### config.mk
export PLATFORM = ihp-sg13g2
export DESIGN_NAME = motor_cmd_ctrl_flat
export DESIGN_NICKNAME = d
export VERILOG_FILES = /design/src/rtl/motor_cmd_ctrl_if.sv /design/src/rtl/motor_cmd_ctrl.sv /design/src/flat_wrapper.sv
export SDC_FILE = /design/constraint.sdc
export NUM_CORES = 1
export LEC_CHECK = 0
export ABC_CLOCK_PERIOD_IN_PS = 3000
export BUFFER_PORTS_ARGS = -buffer_cell sg13g2_buf_1
export CAP_MARGIN = 20
export CORE_ASPECT_RATIO = 1.5
export CORE_MARGIN = 24
export CORE_UTILIZATION = 50
export DETAILED_ROUTE_END_ITERATION = 6
export PLACE_DENSITY_LB_ADDON = 0.12
export SYNTH_ARGS = -nofsm -noshare
export SYNTH_HDL_FRONTEND = slang
export SYNTH_SLANG_ARGS = --single-unit
### constraint.sdc
create_clock -name sysclk -period 3 [get_ports sysclk]
set_input_delay 0.45 -clock sysclk [delete_from_list [all_inputs] [get_ports sysclk]]
set_output_delay 0.45 -clock sysclk [all_outputs]
set_load 0.05 [all_outputs]
### src/rtl/motor_cmd_ctrl_if.sv
// Command and pulse-generator bundle for motor_cmd_ctrl.
// slave  : the controller (consumes commands and busy, drives start, move outputs and strobes).
// master : the surrounding logic (command decoder and pulse generator together).
//   cmd_valid/cmd_ready/cmd_motor/cmd_bcd : one BCD absolute-target command per handshake
//   busy/start/motor_out/pulse_num/dir_out : move issue towards the pulse generator
//   done/err                              : one-cycle completion / rejection strobes
interface motor_cmd_ctrl_if #(
  parameter int CH     = 6,
  parameter int DIGITS = 3,
  parameter int PNW    = 16
);
  logic                  cmd_valid;
  logic                  cmd_ready;
  logic [CH-1:0]         cmd_motor;
  logic [4*DIGITS-1:0]   cmd_bcd;
  logic                  busy;
  logic                  start;
  logic [CH-1:0]         motor_out;
  logic [PNW-1:0]        pulse_num;
  logic [CH-1:0]         dir_out;
  logic                  done;
  logic                  err;

  modport master (
    output cmd_valid, cmd_motor, cmd_bcd, busy,
    input  cmd_ready, start, motor_out, pulse_num, dir_out, done, err
  );

  modport slave (
    input  cmd_valid, cmd_motor, cmd_bcd, busy,
    output cmd_ready, start, motor_out, pulse_num, dir_out, done, err
  );
endinterface

### src/rtl/motor_cmd_ctrl.sv
// Multi-axis move controller: BCD absolute target -> binary, homing/limit check, pulse count + direction.
// Latency: accept at edge k, err/zero-move done after edge k+DIGITS+1, earliest start after edge k+DIGITS+2.
// Backpressure: one command in flight; cmd_ready low from accept until back in IDLE; start waits for busy=0.
// Ports:
//   sysclk, rst (async, active-low), init (sync clear)
//   home_done[CH]  per-channel homing complete
//   bus            motor_cmd_ctrl_if.slave (command handshake, busy/start, move outputs, done/err)
//   pos_sel/pos_rd combinational readback of a stored channel position
// CH must be at least 2 so the channel index has a non-zero width.
module motor_cmd_ctrl #(
  parameter int CH      = 6,
  parameter int DIGITS  = 3,
  parameter int PW      = 10,
  parameter int MAX_POS = 999,
  parameter int PPU     = 1,
  parameter int PNW     = 16
) (
  input  logic                    sysclk,
  input  logic                    rst,
  input  logic                    init,
  input  logic [CH-1:0]           home_done,
  motor_cmd_ctrl_if.slave         bus,
  input  logic [$clog2(CH)-1:0]   pos_sel,
  output logic [PW-1:0]           pos_rd
);

  // Four spare bits keep acc*10+digit exact for any DIGITS-digit input that
  // could still pass the limit check, so acc > MAX_POS is never fooled by wrap.
  localparam int AW  = PW + 4;
  localparam int CW  = $clog2(CH);
  localparam int DCW = $clog2(DIGITS + 1);
  localparam logic [AW-1:0] MAXP = AW'(MAX_POS);

  typedef enum logic [2:0] {IDLE, CONV, CHECK, ISSUE, ACK, WAIT} state_t;

  state_t               state, state_n;

  logic [CH-1:0]        motor_q;
  logic [4*DIGITS-1:0]  bcd_q;
  logic [AW-1:0]        acc;
  logic                 bad;
  logic [DCW-1:0]       dcnt;
  logic [PW-1:0]        dist_q;
  logic                 dir_q;
  logic [PW-1:0]        pos [CH];

  logic [3:0]           digit;
  logic [AW-1:0]        acc_next;
  logic                 last_digit;
  logic [CW-1:0]        ch_idx;
  logic [PW-1:0]        pos_cur;
  logic [PW-1:0]        acc_pw;
  logic [PW-1:0]        dist_c;
  logic                 reject;

  logic                 accept;
  logic                 do_issue;
  logic                 ready_n;
  logic                 start_n;
  logic                 done_n;
  logic                 err_n;

  // Digits are consumed from the top nibble; bcd_q shifts left one nibble per CONV cycle.
  assign digit      = bcd_q[4*DIGITS-1 -: 4];
  assign acc_next   = (acc << 3) + (acc << 1) + AW'(digit);
  assign last_digit = (dcnt == DCW'(DIGITS - 1));

  // One-hot to index; only meaningful when motor_q is one-hot, which the
  // reject test guarantees before the index is used to touch any state.
  always_comb begin
    ch_idx = '0;
    for (int i = 0; i < CH; i++) begin
      if (motor_q[i]) ch_idx = CW'(i);
    end
  end

  assign pos_cur = pos[ch_idx];
  assign acc_pw  = acc[PW-1:0];
  assign dist_c  = (acc_pw >= pos_cur) ? (acc_pw - pos_cur) : (pos_cur - acc_pw);

  assign reject = bad
               || !$onehot(motor_q)
               || !home_done[ch_idx]
               || (acc > MAXP);

  always_comb begin
    state_n  = state;
    accept   = 1'b0;
    do_issue = 1'b0;
    start_n  = 1'b0;
    done_n   = 1'b0;
    err_n    = 1'b0;
    case (state)
      IDLE: begin
        if (bus.cmd_valid && bus.cmd_ready) begin
          accept  = 1'b1;
          state_n = CONV;
        end
      end
      CONV: begin
        if (last_digit) state_n = CHECK;
      end
      CHECK: begin
        if (reject) begin
          err_n   = 1'b1;
          state_n = IDLE;
        end else if (acc_pw == pos_cur) begin
          done_n  = 1'b1;
          state_n = IDLE;
        end else begin
          state_n = ISSUE;
        end
      end
      ISSUE: begin
        if (!bus.busy) begin
          start_n  = 1'b1;
          do_issue = 1'b1;
          state_n  = ACK;
        end
      end
      // busy is ignored here: the pulse generator gets one cycle to raise it.
      ACK: state_n = WAIT;
      WAIT: begin
        if (!bus.busy) begin
          done_n  = 1'b1;
          state_n = IDLE;
        end
      end
      default: state_n = IDLE;
    endcase
    // Registered ready tracks the state we are heading into, so it rises on
    // the same edge as done/err and the next accept can follow one cycle later.
    ready_n = (state_n == IDLE);
  end

  always_ff @(posedge sysclk or negedge rst) begin
    if (!rst) begin
      state         <= IDLE;
      bus.cmd_ready <= 1'b0;
      bus.start     <= 1'b0;
      bus.done      <= 1'b0;
      bus.err       <= 1'b0;
      bus.motor_out <= '0;
      bus.pulse_num <= '0;
      bus.dir_out   <= '0;
      motor_q       <= '0;
      bcd_q         <= '0;
      acc           <= '0;
      bad           <= 1'b0;
      dcnt          <= '0;
      dist_q        <= '0;
      dir_q         <= 1'b0;
      for (int i = 0; i < CH; i++) pos[i] <= '0;
    end else if (init) begin
      // Drops any in-flight command silently; ready stays low for this cycle.
      state         <= IDLE;
      bus.cmd_ready <= 1'b0;
      bus.start     <= 1'b0;
      bus.done      <= 1'b0;
      bus.err       <= 1'b0;
      bus.motor_out <= '0;
      bus.pulse_num <= '0;
      bus.dir_out   <= '0;
      motor_q       <= '0;
      bcd_q         <= '0;
      acc           <= '0;
      bad           <= 1'b0;
      dcnt          <= '0;
      dist_q        <= '0;
      dir_q         <= 1'b0;
      for (int i = 0; i < CH; i++) pos[i] <= '0;
    end else begin
      state         <= state_n;
      bus.cmd_ready <= ready_n;
      bus.start     <= start_n;
      bus.done      <= done_n;
      bus.err       <= err_n;

      if (accept) begin
        motor_q <= bus.cmd_motor;
        bcd_q   <= bus.cmd_bcd;
        acc     <= '0;
        bad     <= 1'b0;
        dcnt    <= '0;
      end

      if (state == CONV) begin
        acc   <= acc_next;
        bad   <= bad | (digit > 4'd9);
        bcd_q <= bcd_q << 4;
        dcnt  <= dcnt + DCW'(1);
      end

      if (state == CHECK) begin
        dist_q <= dist_c;
        dir_q  <= (acc_pw < pos_cur);
      end

      // Only the moved channel's direction bit changes; the rest hold.
      if (do_issue) begin
        bus.motor_out       <= motor_q;
        bus.pulse_num       <= PNW'(dist_q) * PNW'(PPU);
        bus.dir_out[ch_idx] <= dir_q;
        pos[ch_idx]         <= acc_pw;
      end
    end
  end

  always_comb begin
    pos_rd = '0;
    for (int i = 0; i < CH; i++) begin
      if (CW'(i) == pos_sel) pos_rd = pos[i];
    end
  end

endmodule

### src/flat_wrapper.sv
// flat-port wrapper written by rule: the top's interface ports become plain ports
module motor_cmd_ctrl_flat 
#(
  parameter int CH      = 6,
  parameter int DIGITS  = 3,
  parameter int PW      = 10,
  parameter int MAX_POS = 999,
  parameter int PPU     = 1,
  parameter int PNW     = 16
)
  (sysclk, rst, init, home_done, pos_sel, pos_rd, bus_cmd_valid, bus_cmd_motor, bus_cmd_bcd, bus_busy, bus_cmd_ready, bus_start, bus_motor_out, bus_pulse_num, bus_dir_out, bus_done, bus_err);
  motor_cmd_ctrl_if #(.CH(CH), .DIGITS(DIGITS), .PNW(PNW)) bus_i ();
  input  logic sysclk;
  input  logic rst;
  input  logic init;
  input  logic [CH-1:0] home_done;
  input  logic [$clog2(CH)-1:0] pos_sel;
  output logic [PW-1:0] pos_rd;
  input wire logic [$bits(bus_i.cmd_valid)-1:0] bus_cmd_valid;
  input wire logic [$bits(bus_i.cmd_motor)-1:0] bus_cmd_motor;
  input wire logic [$bits(bus_i.cmd_bcd)-1:0] bus_cmd_bcd;
  input wire logic [$bits(bus_i.busy)-1:0] bus_busy;
  output wire logic [$bits(bus_i.cmd_ready)-1:0] bus_cmd_ready;
  output wire logic [$bits(bus_i.start)-1:0] bus_start;
  output wire logic [$bits(bus_i.motor_out)-1:0] bus_motor_out;
  output wire logic [$bits(bus_i.pulse_num)-1:0] bus_pulse_num;
  output wire logic [$bits(bus_i.dir_out)-1:0] bus_dir_out;
  output wire logic [$bits(bus_i.done)-1:0] bus_done;
  output wire logic [$bits(bus_i.err)-1:0] bus_err;
  assign bus_i.cmd_valid = bus_cmd_valid;
  assign bus_i.cmd_motor = bus_cmd_motor;
  assign bus_i.cmd_bcd = bus_cmd_bcd;
  assign bus_i.busy = bus_busy;
  assign bus_cmd_ready = bus_i.cmd_ready;
  assign bus_start = bus_i.start;
  assign bus_motor_out = bus_i.motor_out;
  assign bus_pulse_num = bus_i.pulse_num;
  assign bus_dir_out = bus_i.dir_out;
  assign bus_done = bus_i.done;
  assign bus_err = bus_i.err;
  motor_cmd_ctrl #(.CH(CH), .DIGITS(DIGITS), .PW(PW), .MAX_POS(MAX_POS), .PPU(PPU), .PNW(PNW)) u_core (.sysclk(sysclk), .rst(rst), .init(init), .home_done(home_done), .bus(bus_i), .pos_sel(pos_sel), .pos_rd(pos_rd));
endmodule
Word level (Yosys, flattened, before mapping)
Index checks and enable logic that the tools add are counted.

$add $sub $neg: 10. Order comparisons: 8. Equality and inequality tests: 13. Multiplexer cells: 70. Bitwise logic cells: 2. Reduce and logical (&&, ||, !) cells: 15.

Operator list (count): 10-bit two-way mux (12); 60-bit two-way mux (2); 60-bit bitwise mux (1); 14-bit two-way mux (3); 12-bit two-way mux (3); 6-bit two-way mux (6); 16-bit two-way mux (2); 10-bit binary-select mux with 3-bit select (1); 10-bit demux with 3-bit select (1); 3-bit two-way mux (10); 1-bit two-way mux (20); 10-bit subtractor (2); 3-bit one-hot mux with 6 select lines (1); 14-bit adder (1); 14-bit by 4-bit adder with 14-bit output (1); 14-bit by 10-bit greater-than comparator with 1-bit output, second input constant (1); 10-bit equality test (1); 10-bit >= comparator (1); 10-bit < comparator (1); 3-bit logical NOT (3); 2-bit two-way mux (4); 1-bit by 1-bit adder with 2-bit output (3); 3-bit adder (2); 6-bit bitwise mux (1); other kinds (23) (35).

Bits in registers: 141. Bits of input ports: 32. Output and inout bits: 42. Word-level logic and storage cells: 139.

Longest topological paths before layout
Gate-level depths: netlist of the first run.

Word-level depth: 15. Depth in mapped cells: 17. Depth with buffers taken out: 12.

Worst setup path after synthesis of the first run
Ideal clock, no wire load.

Path type: flip-flop to flip-flop. Start: register u_core.motor_q[1]. End: register u_core.dist_q[3]. Setup time: 121 ps. Data arrival time: 2145 ps. Data required time: 2879 ps. Path slack: 734 ps. Stages on the path, launching flop included: 17. Clock period less this slack: 2266 ps. Cells stage by stage: dfrbpq_1 > buf_16 > nor2b_2 > o21ai_1 > buf_4 > a221oi_1 > o21ai_1 > nor3_2 > or3_1 > a221oi_1 > buf_4 > and2_2 > a21o_1 > buf_8 > mux2_2 > a221oi_1 > nand3b_1.

Word-level cells in the longest chain between the ends: 13.

RTL lines: from (decl) (RTL line motor_cmd_ctrl.sv:38) `logic [CH-1:0] motor_q;`; from (signal assigned) (RTL line motor_cmd_ctrl.sv:180) `motor_q <= bus.cmd_motor;`; 1-bit two-way mux (*) (RTL line motor_cmd_ctrl.sv:73) `if (motor_q[i]) ch_idx = CW'(i);`; 3-bit two-way mux (*) (4 in a row) (RTL line motor_cmd_ctrl.sv:73); 3-bit NOT with 4-bit output (implied by the code) (*) (RTL line motor_cmd_ctrl.sv:77) `assign pos_cur = pos[ch_idx];`; 10-bit binary-select mux with 3-bit select (*) (RTL line motor_cmd_ctrl.sv:77); 10-bit two-way mux (implied by the code) (*) (2 in a row) (RTL line motor_cmd_ctrl.sv:77); 10-bit subtractor or 10-bit >= comparator (tied branches) (RTL line motor_cmd_ctrl.sv:79) `assign dist_c = (acc_pw >= pos_cur) ? (acc_pw - pos_cur) : (pos_cur - acc_pw);`; 10-bit two-way mux (*) (RTL line motor_cmd_ctrl.sv:79); 10-bit two-way mux (*) (RTL line motor_cmd_ctrl.sv:194) `if (state == CHECK) begin`; 10-bit two-way mux (*) (RTL line motor_cmd_ctrl.sv:154) `end else if (init) begin`; to (signal assigned) (RTL line motor_cmd_ctrl.sv:195) `dist_q <= dist_c;`; to (decl) (RTL line motor_cmd_ctrl.sv:43) `logic [PW-1:0] dist_q;`.

Every way passes the cells marked *; elsewhere a longest branch is shown, timed or not. The select of a mux whose other input is x is not followed. A chain may end at the register's enable or synchronous reset.

Worst setup path in the final report of the first run
Start: register u_core.motor_q[5]. End: register u_core.dist_q[3].

Word-level cells in the longest chain between the ends: 9.

RTL lines (RTL line): 3-bit two-way mux (*) (motor_cmd_ctrl.sv:73); 3-bit NOT with 4-bit output (implied by the code) (*) (motor_cmd_ctrl.sv:77); 10-bit binary-select mux with 3-bit select (*) (motor_cmd_ctrl.sv:77); 10-bit two-way mux (implied by the code) (*) (2 in a row) (motor_cmd_ctrl.sv:77); 10-bit subtractor or 10-bit >= comparator (tied branches) (motor_cmd_ctrl.sv:79); 10-bit two-way mux (*) (motor_cmd_ctrl.sv:79); 10-bit two-way mux (*) (motor_cmd_ctrl.sv:194); 10-bit two-way mux (*) (motor_cmd_ctrl.sv:154).

Marks and branches as above.

==> impl_metrics.tcl, run 1 <==
set metrics [dict create \
    hpwlAfterDp_microns 31300 \
    route.metal3.wl_microns 16200 \
    regToRegSetupSlack_ps 250 \
    detailedPlace.worstSlack_ps 184 \
    critPathCaptureType "flip-flop" \
    place_congestion 0.503 \
    cts_buffers 49 \
    number_of_cells_traversed_by_the_worst_hold_path 3 \
    path_buf_inv 3 \
    postLayoutSetupSlackWorst_ps 246 \
    initial_utilization_pct 50.8 \
    wl_metal4_microns 2320 \
    slew-limit-headroom_pct 71.6 \
    total_power_uw 5230 \
    first_pass_grt_wire_length_microns 61000 \
    dieHeight_microns 270 \
    grt_resource_usage_total_pct 9.91 \
    io-pin-count 74 \
    dieWidth_microns 196 \
    finalMaxSlewViolations 0 \
    drt-initial-drc-count 584 \
    floorplan.die_area_sq_um 53000 \
    crit_slowest_cell "sg13g2_dfrbpq_1" \
    routedLengthmetal2_microns 20900 \
    core_area_sq_um 32400 \
    max_cap_viol_count 0 \
    port-buffer-count 67 \
    hold_class "primary input to flip-flop" \
    worst-endpoint-required_ps 3240 \
    grt_antenna_before_repair 0 \
    crit-reg2reg-capture "u_core.dist_q[3]" \
    worst_r2r_startpoint "u_core.motor_q[5]" \
    drv_fanout 1 \
    tritoncts "done" \
    setup_cp_type "flip-flop to flip-flop" \
    instances_no_fill 1385 \
    route.detailed.wl_per_inst_microns 28.5 \
    postSynthRegisterBits 135 \
    timing.reg2reg.worst_path_depth 15 \
    nNetsFinal 1412 \
    drt_wl_total_microns 39500 \
    grt_max_degree 17 \
    synth.yosys.seq_area_share_pct 40.2 \
    cp_cell_sequence "buf_1 -> nand2b_1 -> o21ai_1 -> buf_1 -> a221oi_1 -> o21ai_1 -> buf_1 -> nand3_1 -> a221oi_1 -> o21ai_1 -> a21oi_1 -> a21o_2 -> mux2_2 -> a221oi_1 -> nand3b_1" \
    detail-route-antenna-nets 0 \
    globalRouteOverflowTotal 0 \
    worstHoldStart "bus_cmd_motor[0]" \
    p_r_area_growth_vs_syn_pct 13.0 \
    insertedDiodeCount 0 \
    netlist_area_sq_um 16500 \
    cts-root-to-sink-buffers 3 \
    synth_area_leader_cell "sg13g2_dfrbpq_1" \
    count_of_warnings_emitted_by_yosys 1 \
    cellPowerDensity_nw_per_um2 281 \
    yosys.area.top_type_share_pct 40.2 \
    well_tap_count 0 \
    drive_above_1_share_pct 4.77 \
    dp_cells 1321 \
    clkSinkCount 135 \
    clock_tree.htree_level_count 5 \
    finalHoldViolCount 0 \
    remaining_drc_errors 0 \
    ys_top_cells_by_area "sg13g2_dfrbpq_1 (40%), sg13g2_nand2_1 (12%), sg13g2_a21oi_1 (9.3%), sg13g2_o21ai_1 (4.7%), sg13g2_buf_1 (4.4%)" \
    post_dr_vias_cell 6.75 \
    holdPathEnd "u_core.motor_q[0]" \
    synth_ff_type "sg13g2_dfrbpq_1" \
    critical_path.max_stage_delay_ps 220 \
    cts.root.buffer_cell "sg13g2_buf_8" \
    violations "fanout limit" \
    grt_pass1_vias 8948 \
    worst_ep_arrival_time_ps 3000 \
    start_kind "flip-flop" \
    synth_cell_type_count 40 \
    status "finished with violations" \
    critPathMaxFanout 8 \
    dr_total_vias 9345 \
    avgSynthCellArea_sq_um 13.4 \
    clkLatencyLatePin_ps 380 \
    rows 58 \
    postSynthCellCount 1231 \
    clock_skew_ps 18.5 \
    leakage_uw 0.935 \
    timing_worst_slew_pin_value_ps 712 \
    setup_tns_ps 0 \
    maxClockFrequency_ghz 0.363 \
    period_minus_slack_ps 2750 \
    grt_setup_unrepaired "false" \
    cp_top_family "compound AO/OA/AOI/OAI gates" \
    clkSlewWorstSetupHoldPaths_ps 30 \
    timing.final.crit_share_pct 91.8 \
    setup_viol 0 \
    vdd_ir_drop_max_mv 5.70 \
    drt_pre_antenna_iters 5 \
]
==> cell usage in the layout (no fill, tap or decap), types with 15 or more instances in the layout <==
master	synthesis	final
sg13g2_a21oi_1	169	169
sg13g2_nand2_1	276	276
sg13g2_nor3_1	21	21
sg13g2_nor2b_1	15	15
sg13g2_buf_1	99	206
sg13g2_inv_1	60	67
sg13g2_xnor2_1	33	33
sg13g2_a221oi_1	32	32
sg13g2_nand3_1	24	24
sg13g2_and2_1	21	21
sg13g2_nand2b_1	21	21
sg13g2_buf_8	2	33
sg13g2_dfrbpq_1	135	135
sg13g2_a22oi_1	48	48
sg13g2_nor2_1	83	83
sg13g2_mux2_1	19	19
sg13g2_o21ai_1	85	85
sg13g2_buf_16	1	16
==> synth_stat cells (all sizes together) (3+ instances only) <==
library cell  instances
nor2                 84
and3                  7
nor3                 24
or2                   9
xor2                  6
nor2b                16
nand2               276
inv                  61
dfrbpq              135
nand3                24
a21oi               170
a221oi               32
a22oi                48
nor4                  9
nand4                 9
buf                 118
nand2b               21
or3                   3
mux2                 20
a21o                 12
o21ai                85
and2                 22
xnor2                33
==> routing by layer <==
metal / global-route usage [%] / vias to the layer above / part of all wire (%)
Metal1: - / 4575 / -
Metal2: 26.7 / 4448 / 53
Metal3: 14.3 / 318 / 41
Metal4: 0.0919 / 4 / 5.9
Metal5: 0 / - / 0.056
==> worst max path at each step <==
stage                      start                to  cells after the start
2_1_floorplan  u_core.motor_q[1]  u_core.dist_q[3]                     16
3_3_place_gp   u_core.motor_q[5]  u_core.dist_q[3]                     14
3_5_place_dp   u_core.motor_q[5]  u_core.dist_q[3]                     14
4_1_cts        u_core.motor_q[5]  u_core.dist_q[3]                     14
5_1_grt        u_core.motor_q[5]  u_core.dist_q[3]                     15
6_report       u_core.motor_q[5]  u_core.dist_q[3]                     15
==> cell families after synthesis <==
| family | Yosys count | synth area share, % |
|---|---|---|
| AND/OR/NAND/NOR | 509 | 24.9 |
| other | 1 | 0.0441 |
| buffers and inverters | 179 | 8.00 |
| multiplexers | 21 | 2.45 |
| flip-flops | 135 | 40.2 |
| XOR/XNOR | 39 | 3.44 |
| AO/OA/AOI/OAI | 347 | 21.0 |
==> stage by stage <==
step	hold slack (ps)	area, sq um	util [%]
after floorplan	262	16500	-
after global placement	286	17000	52.4
after detailed placement	289	17000	52.4
after CTS	206	18500	57.2
after global routing	192	18600	57.4
final	238	18600	57.4
==> report_power, final <==
part / switching, uW / internal [uW]
clock network: 675 / 1590
logic: 315 / 183
registers: 10.7 / 2460
total: 1000 / 4230
==> worst reg2reg max path: cells and delay by family (launching register included) <==
kind            cells  stage delay [ps]
mux                 1              210
compound gates      8             1280
buf+inv             3              530
simple gates        3              390
flops               1              220
==> layout make-up <==
cell class,count,area (sq um)
clock buffers,49,1500
clock inverters,7,38.1
fillers,1889,13800
inverters,61,334
multi-input cells,916,8540
flip-flops and latches,135,6610
tie cells,6,43.5
repair buffers,211,1540
==> registers in the layout, indices dropped and copies added (netlist names) <==
| register | count |
|---|---|
| u_core.acc | 14 |
| u_core.bad | 1 |
| u_core.bcd_q | 12 |
| u_core.bus.cmd_ready | 1 |
| u_core.bus.dir_out | 6 |
| u_core.bus.done | 1 |
| u_core.bus.err | 1 |
| u_core.bus.motor_out | 6 |
| u_core.bus.pulse_num | 10 |
| u_core.bus.start | 1 |
| u_core.dcnt | 2 |
| u_core.dir_q | 1 |
| u_core.dist_q | 10 |
| u_core.motor_q | 6 |
| u_core.pos | 60 |
| u_core.state | 3 |
==> timing repair <==
item,CTS,global route
setup buffers,0,8
setup endpoints to repair,0,3
resized for setup,0,2
hold buffers,0,0
No activity file was read; power rests on OpenSTA's default activity.
==> run 2: changes to the inputs <==
--- a/config.mk
+++ b/config.mk
@@ -5,6 +5,7 @@
 export SDC_FILE = /design/constraint.sdc
 export NUM_CORES = 1
 export LEC_CHECK = 0
+export ABC_AREA = 1
 export ABC_CLOCK_PERIOD_IN_PS = 3000
 export BUFFER_PORTS_ARGS = -buffer_cell sg13g2_buf_1
 export CAP_MARGIN = 20
==> run 2 against run 1 <==
Against the previous run:
- worst setup slack better by 190 ps
- the run still ends with fanout limit unresolved
- cell area down 14%
- clock power about the same
- combinational power up 3%
- worst hold slack better by 8.1 ps
- highest routed layer unchanged
- sequential share of layout area up 5.6 points
- critical path type unchanged
- area after synthesis down 15%
- synthesized cell count down 17%
==> impl_metrics.tcl, run 2 <==
set metrics [dict create \
    status "finished with violations" \
    violations "fanout limit" \
    detail-route-antenna-nets 0 \
    ys_top_cells_by_area "sg13g2_dfrbpq_1 (47%), sg13g2_nand2_1 (12%), sg13g2_o21ai_1 (9.3%), sg13g2_nand3_1 (4.6%), sg13g2_inv_1 (3.9%)" \
    leakage_uw 0.785 \
    dieWidth_microns 185 \
    netlist_area_sq_um 14000 \
    finalHoldViolCount 0 \
    grt_resource_usage_total_pct 9.75 \
    slew-limit-headroom_pct 79.4 \
    postLayoutSetupSlackWorst_ps 437 \
    final_common_cell "sg13g2_nand2_1" \
    post-synth-top-count-cell "sg13g2_nand2_1" \
    cts_buffers 49 \
    largest_registers "u_core.pos x60, u_core.acc x14, u_core.bcd_q x12" \
    critPathCaptureType "flip-flop" \
    well_tap_count 0 \
    synth.yosys.seq_area_share_pct 47.2 \
    power_frac_seq_pct 47.1 \
    crit_top_cell "sg13g2_nand2_2" \
    finalHoldWorstSlack_ps 246 \
    nNetsFinal 1187 \
    hold_class "primary input to flip-flop" \
    net-switching-power_uw 1030 \
    clkLatencyLatePin_ps 370 \
    detailedPlace.worstSlack_ps 483 \
    port-buffer-count 67 \
    most_flop_heavy_register "u_core.pos" \
    initial_utilization_pct 51.4 \
    mostFrequentLayoutCells "sg13g2_nand2_1 (237), sg13g2_o21ai_1 (144), sg13g2_buf_1 (135), sg13g2_dfrbpq_1 (135), sg13g2_inv_1 (108)" \
    ctsHoldBuffers 0 \
    vdd_ir_drop_max_mv 5.01 \
    cellPowerDensity_nw_per_um2 327 \
    dr_total_vias 7467 \
    worst_ep_arrival_time_ps 2800 \
    drt_wl_total_microns 33200 \
    clock_skew_ps 8.98 \
    worst-endpoint-required_ps 3230 \
    cts-root-to-sink-buffers 3 \
    drt_pre_antenna_iters 5 \
    max_cap_viol_count 0 \
    drive_above_1_share_pct 6.47 \
    post_dr_vias_cell 6.44 \
    timing_worst_slew_pin_value_ps 516 \
    clkSinkCount 135 \
    timing.final.crit_share_pct 85.4 \
    clock_tree.htree_level_count 5 \
    crit_slowest_cell "sg13g2_dfrbpq_1" \
    number_of_flip_flops_under_the_largest_register_name 60 \
    wl_metal4_microns 2060 \
    period_minus_slack_ps 2560 \
    grt_pass1_vias 7301 \
    synth_cell_type_count 29 \
    globalRouteOverflowTotal 0 \
    synth_ff_type "sg13g2_dfrbpq_1" \
    setup_cp_type "flip-flop to flip-flop" \
    dieHeight_microns 253 \
    synth.top_cells.by_count "sg13g2_nand2_1 (237), sg13g2_o21ai_1 (144), sg13g2_dfrbpq_1 (135)" \
    drt-initial-drc-count 558 \
    routedLengthmetal2_microns 16700 \
    multi_input_area_sq_um 6320 \
    p_r_area_growth_vs_syn_pct 14.7 \
    synth_area_leader_cell "sg13g2_dfrbpq_1" \
    core_area_sq_um 27300 \
    finalMaxSlewViolations 0 \
    rows 53 \
    first_pass_grt_wire_length_microns 51600 \
    power.clock.fraction_pct 43.1 \
    final-seq-area_sq_um 6610 \
    clkSlewWorstSetupHoldPaths_ps 20 \
    grt_max_degree 17 \
    floorplan.die_area_sq_um 46800 \
    setup_viol 0 \
    critical_path.max_stage_delay_ps 200 \
    cts_post_setup_buffers_inserted 0 \
    insertedDiodeCount 0 \
    cts-resized-gates 0 \
    tritoncts "done" \
    setup_tns_ps 0 \
    remaining_drc_errors 0 \
    cts.root.buffer_cell "sg13g2_buf_8" \
    place_congestion 0.546 \
    start_kind "flip-flop" \
    route.detailed.wl_per_inst_microns 28.6 \
    avgSynthCellArea_sq_um 13.7 \
    grt_antenna_before_repair 0 \
    postSynthCellCount 1022 \
    io-pin-count 74 \
    swShare_pct 19.7 \
    intPower_uw 4220 \
    route.metal3.wl_microns 14400 \
    cp_cell_sequence "inv_1 -> nand2_2 -> nand2_1 -> buf_1 -> buf_1 -> nand2b_1 -> nand3_1 -> nand3_1 -> nand3_1 -> nand2_2 -> nor2_1 -> nand2_1 -> nand2_2 -> nand2_2 -> nand2_2 -> nand2_2 -> nand2_2 -> buf_1 -> inv_1 -> nand2_1 -> nand2_1 -> xnor2_1 -> nand2_1 -> o21ai_1" \
    postSynthRegisterBits 135 \
    hpwlAfterDp_microns 25900 \
    drv_fanout 1 \
    grt_setup_unrepaired "false" \
    maxClockFrequency_ghz 0.390 \
    fill_cells 1512 \
    yosys.area.top_type_share_pct 47.2 \
    critPathMaxFanout 8 \
    count_of_warnings_emitted_by_yosys 1 \
    p_comb_share_pct 9.8 \
]
[run 2: cell type report]
| cell class | instances | area share [%] |
|---|---|---|
| clock inverter | 7 | 0.237 |
| inverter | 106 | 3.67 |
| clock buffer | 49 | 9.35 |
| tie | 6 | 0.271 |
| timing repair buffer | 135 | 6.09 |
| multi-input combinational | 722 | 39.3 |
| sequential | 135 | 41.1 |
[run 2: worst paths after layout]
kind	startpoint	endpoint	slack (ps)	cells past startpoint
setup / recovery	u_core.motor_q[5]	u_core.dist_q[8]	440	24
hold / removal	bus_cmd_bcd[1]	u_core.bcd_q[1]	250	3
setup reg to reg	u_core.motor_q[5]	u_core.dist_q[8]	440	24
hold reg to reg	u_core.bus.dir_out[2]	u_core.bus.dir_out[2]	280	2
max in group asynchronous	rst	u_core.pos[16]	1780	4
min in group asynchronous	rst	u_core.acc[8]	560	2
[run 2: kinds of logic after synthesis]
| kind of cell | after synthesis | synth area share, % |
|---|---|---|
| AO/OA/AOI/OAI | 232 | 15.7 |
| XOR/XNOR | 25 | 2.59 |
| buffers and inverters | 164 | 7.75 |
| flip-flops | 135 | 47.2 |
| other | 1 | 0.0518 |
| AND/OR/NAND/NOR | 465 | 26.7 |
[run 2: through the flow]
step	total power (uW)	cell area, sq um	std cells	util [%]
2_1_floorplan	2880	14100	1027	-
3_3_place_gp	3000	14500	1104	53.3
3_5_place_dp	3000	14500	1104	53.3
4_1_cts	5250	16100	1160	58.9
5_1_grt	5410	16100	1160	58.9
6_report	5250	16100	1160	58.9
[run 2: worst max-delay path: cells and delay by family (launching register included)]
family / cells / cell delay, ps
simple gates: 17 / 1400
flops: 1 / 200
buf+inv: 5 / 730
compound gates: 1 / 40
xor+xnor: 1 / 70
[run 2: power groups by stage]
stage | clock, uW | sequential, uW | combinational, uW
floorplan | 0 | 2490 | 386
global placement | 0 | 2490 | 503
detailed placement | 0 | 2490 | 505
CTS | 2270 | 2470 | 507
global route | 2370 | 2470 | 574
finish | 2270 | 2470 | 512
[run 2: per-layer routing]
metal / track usage (%) / vias to the layer above / part of all wire (%)
Metal1: - / 3719 / -
Metal2: 24.7 / 3457 / 50
Metal3: 15.0 / 289 / 43
Metal4: 0.283 / 2 / 6.2
Metal5: 0 / - / 0.054
==> run 3: changes to the inputs <==
--- a/config.mk
+++ b/config.mk
@@ -12,6 +12,7 @@
 export CORE_ASPECT_RATIO = 1.5
 export CORE_MARGIN = 24
 export CORE_UTILIZATION = 50
+export CTS_BUF_LIST = sg13g2_buf_8
 export DETAILED_ROUTE_END_ITERATION = 6
 export PLACE_DENSITY_LB_ADDON = 0.12
 export SYNTH_ARGS = -nofsm -noshare
==> run 3 against run 2 <==
Against the previous run:
- the flow still finishes with violations (fanout limit)
- sequential share of layout area is 0.91 points higher
- combinational power hardly changed
- register-to-register slack hardly changed
- power is 8.7% lower
- maximum frequency hardly changed
- first-iteration DRC count is 6.6% lower
- critical path depth stayed put
- final cell count stayed put
- clock skew is 1.7 ps lower
- clock-buffer cell count stayed put
- wire length is 0.24% lower
- highest routed layer unchanged
==> impl_metrics.tcl, run 3 (same netlist as run 2, synthesis figures left out) <==
set metrics [dict create \
    status "finished with violations" \
    violations "fanout limit" \
    period_minus_slack_ps 2560 \
    grt_antenna_before_repair 0 \
    number_of_flip_flops_under_the_largest_register_name 60 \
    detail-route-antenna-nets 0 \
    cts-resized-gates 0 \
    place_congestion 0.546 \
    well_tap_count 0 \
    finalHoldViolCount 0 \
    drt_pre_antenna_iters 4 \
    worst_r2r_startpoint "u_core.motor_q[5]" \
    clkLatencyLatePin_ps 300 \
    final_core_util_pct 57.6 \
    drt_wl_total_microns 33100 \
    start_kind "flip-flop" \
    cts.root.buffer_cell "sg13g2_buf_8" \
    holdPathEnd "u_core.bus.dir_out[2]" \
    drv_fanout 1 \
    timing.reg2reg.worst_path_depth 24 \
    dr_total_vias 7388 \
    clkSlewWorstSetupHoldPaths_ps 20 \
    drt-initial-drc-count 521 \
    port-buffer-count 67 \
    initial_utilization_pct 51.4 \
    core_area_sq_um 27300 \
    drive_above_1_share_pct 6.47 \
    worst-endpoint-required_ps 3170 \
    ctsHoldBuffers 0 \
    grt_setup_unrepaired "false" \
    hold_class "flip-flop to flip-flop" \
    grt_max_degree 17 \
    cellPowerDensity_nw_per_um2 305 \
    largest_registers "u_core.pos x60, u_core.acc x14, u_core.bcd_q x12" \
    final_common_cell "sg13g2_nand2_1" \
    timing_worst_slew_pin_value_ps 541 \
    regToRegSetupSlack_ps 440 \
    dieWidth_microns 185 \
    number_of_cells_traversed_by_the_worst_hold_path 2 \
    tritoncts "done" \
    rows 53 \
    nNetsFinal 1187 \
    critPathCaptureType "flip-flop" \
    clkSinkCount 135 \
    finalMaxSlewViolations 0 \
    most_flop_heavy_register "u_core.pos" \
    floorplan.die_area_sq_um 46800 \
    p_r_area_growth_vs_syn_pct 12.2 \
    critPathMaxFanout 8 \
    worst_ep_arrival_time_ps 2730 \
    grt_pass1_vias 7281 \
    setup_tns_ps 0 \
    setup_cp_type "flip-flop to flip-flop" \
    vdd_ir_drop_max_mv 5.38 \
    cts_post_setup_buffers_inserted 0 \
    setup_viol 0 \
    worstHoldStart "u_core.bus.dir_out[2]" \
    hpwlAfterDp_microns 25900 \
    cts-root-to-sink-buffers 3 \
    crit-reg2reg-capture "u_core.dist_q[8]" \
    dieHeight_microns 253 \
    maxClockFrequency_ghz 0.390 \
    clock_skew_ps 7.31 \
    route.detailed.wl_per_inst_microns 28.6 \
    max_cap_viol_count 0 \
    mostFrequentLayoutCells "sg13g2_nand2_1 (237), sg13g2_o21ai_1 (144), sg13g2_buf_1 (135), sg13g2_dfrbpq_1 (135), sg13g2_inv_1 (108)" \
    io-pin-count 74 \
    remaining_drc_errors 0 \
    post_dr_vias_cell 6.37 \
    cts_buffers 49 \
    insertedDiodeCount 0 \
    grt_resource_usage_total_pct 9.69 \
    critical_path.startpoint "u_core.motor_q[5]" \
    leakage_uw 0.795 \
    timing.final.crit_share_pct 85.4 \
    clock_tree.htree_level_count 5 \
    total_power_uw 4800 \
    first_pass_grt_wire_length_microns 51300 \
    globalRouteOverflowTotal 0 \
    slew-limit-headroom_pct 78.4 \
]
[run 3: power by group]
group / switching [uW] / internal [uW]
clock network: 609 / 1200
registers: 10.1 / 2460
logic: 343 / 169
total: 962 / 3830
[run 3: worst max-delay path by stage]
stage / end / slack, ps
2_1_floorplan: u_core.dist_q[2] / 1080
3_3_place_gp: u_core.dist_q[8] / 580
3_5_place_dp: u_core.dist_q[2] / 480
4_1_cts: u_core.dist_q[2] / 470
5_1_grt: u_core.dist_q[7] / 160
6_report: u_core.dist_q[8] / 440
[run 3: final cells by class]
type	count	area, sq um
clock buffers	49	1160
clock inverters	7	38.1
fillers	1544	11600
inverters	106	590
multi-input cells	722	6320
flip-flops and latches	135	6610
tie cells	6	43.5
repair buffers	135	980
[run 3: per-layer routing]
metal / up-vias / wire [microns] / GRT usage, %
Metal4: 2 / 2130 / 0.349
Metal5: - / 17 / 0
Metal2: 3405 / 16600 / 24.3
Metal3: 270 / 14400 / 15.0
Metal1: 3711 / - / -
[run 3: worst max-delay path, cell delays in order, from the launching register on]
cell and delay [ps]:
sg13g2_dfrbpq_1 200, sg13g2_inv_1 80, sg13g2_nand2_2 110, sg13g2_nand2_1 140, sg13g2_buf_1 180, sg13g2_buf_1 200
sg13g2_nand2b_1 90, sg13g2_nand3_1 50, sg13g2_nand3_1 110, sg13g2_nand3_1 120, sg13g2_nand2_2 110, sg13g2_nor2_1 120
sg13g2_nand2_1 90, sg13g2_nand2_2 50, sg13g2_nand2_2 50, sg13g2_nand2_2 40, sg13g2_nand2_2 70, sg13g2_nand2_2 80
sg13g2_buf_1 170, sg13g2_inv_1 100, sg13g2_nand2_1 50, sg13g2_nand2_1 60, sg13g2_xnor2_1 70, sg13g2_nand2_1 60
sg13g2_o21ai_1 40
[run 3: metrics by stage]
stage	cells	hold WS [ps]	instance area [sq um]	setup WS, ps
after floorplan	1027	262	14100	1080
after global placement	1104	275	14500	582
after detailed placement	1104	279	14500	483
after CTS	1160	287	15700	468
after global routing	1160	291	15700	155
final	1160	283	15700	439
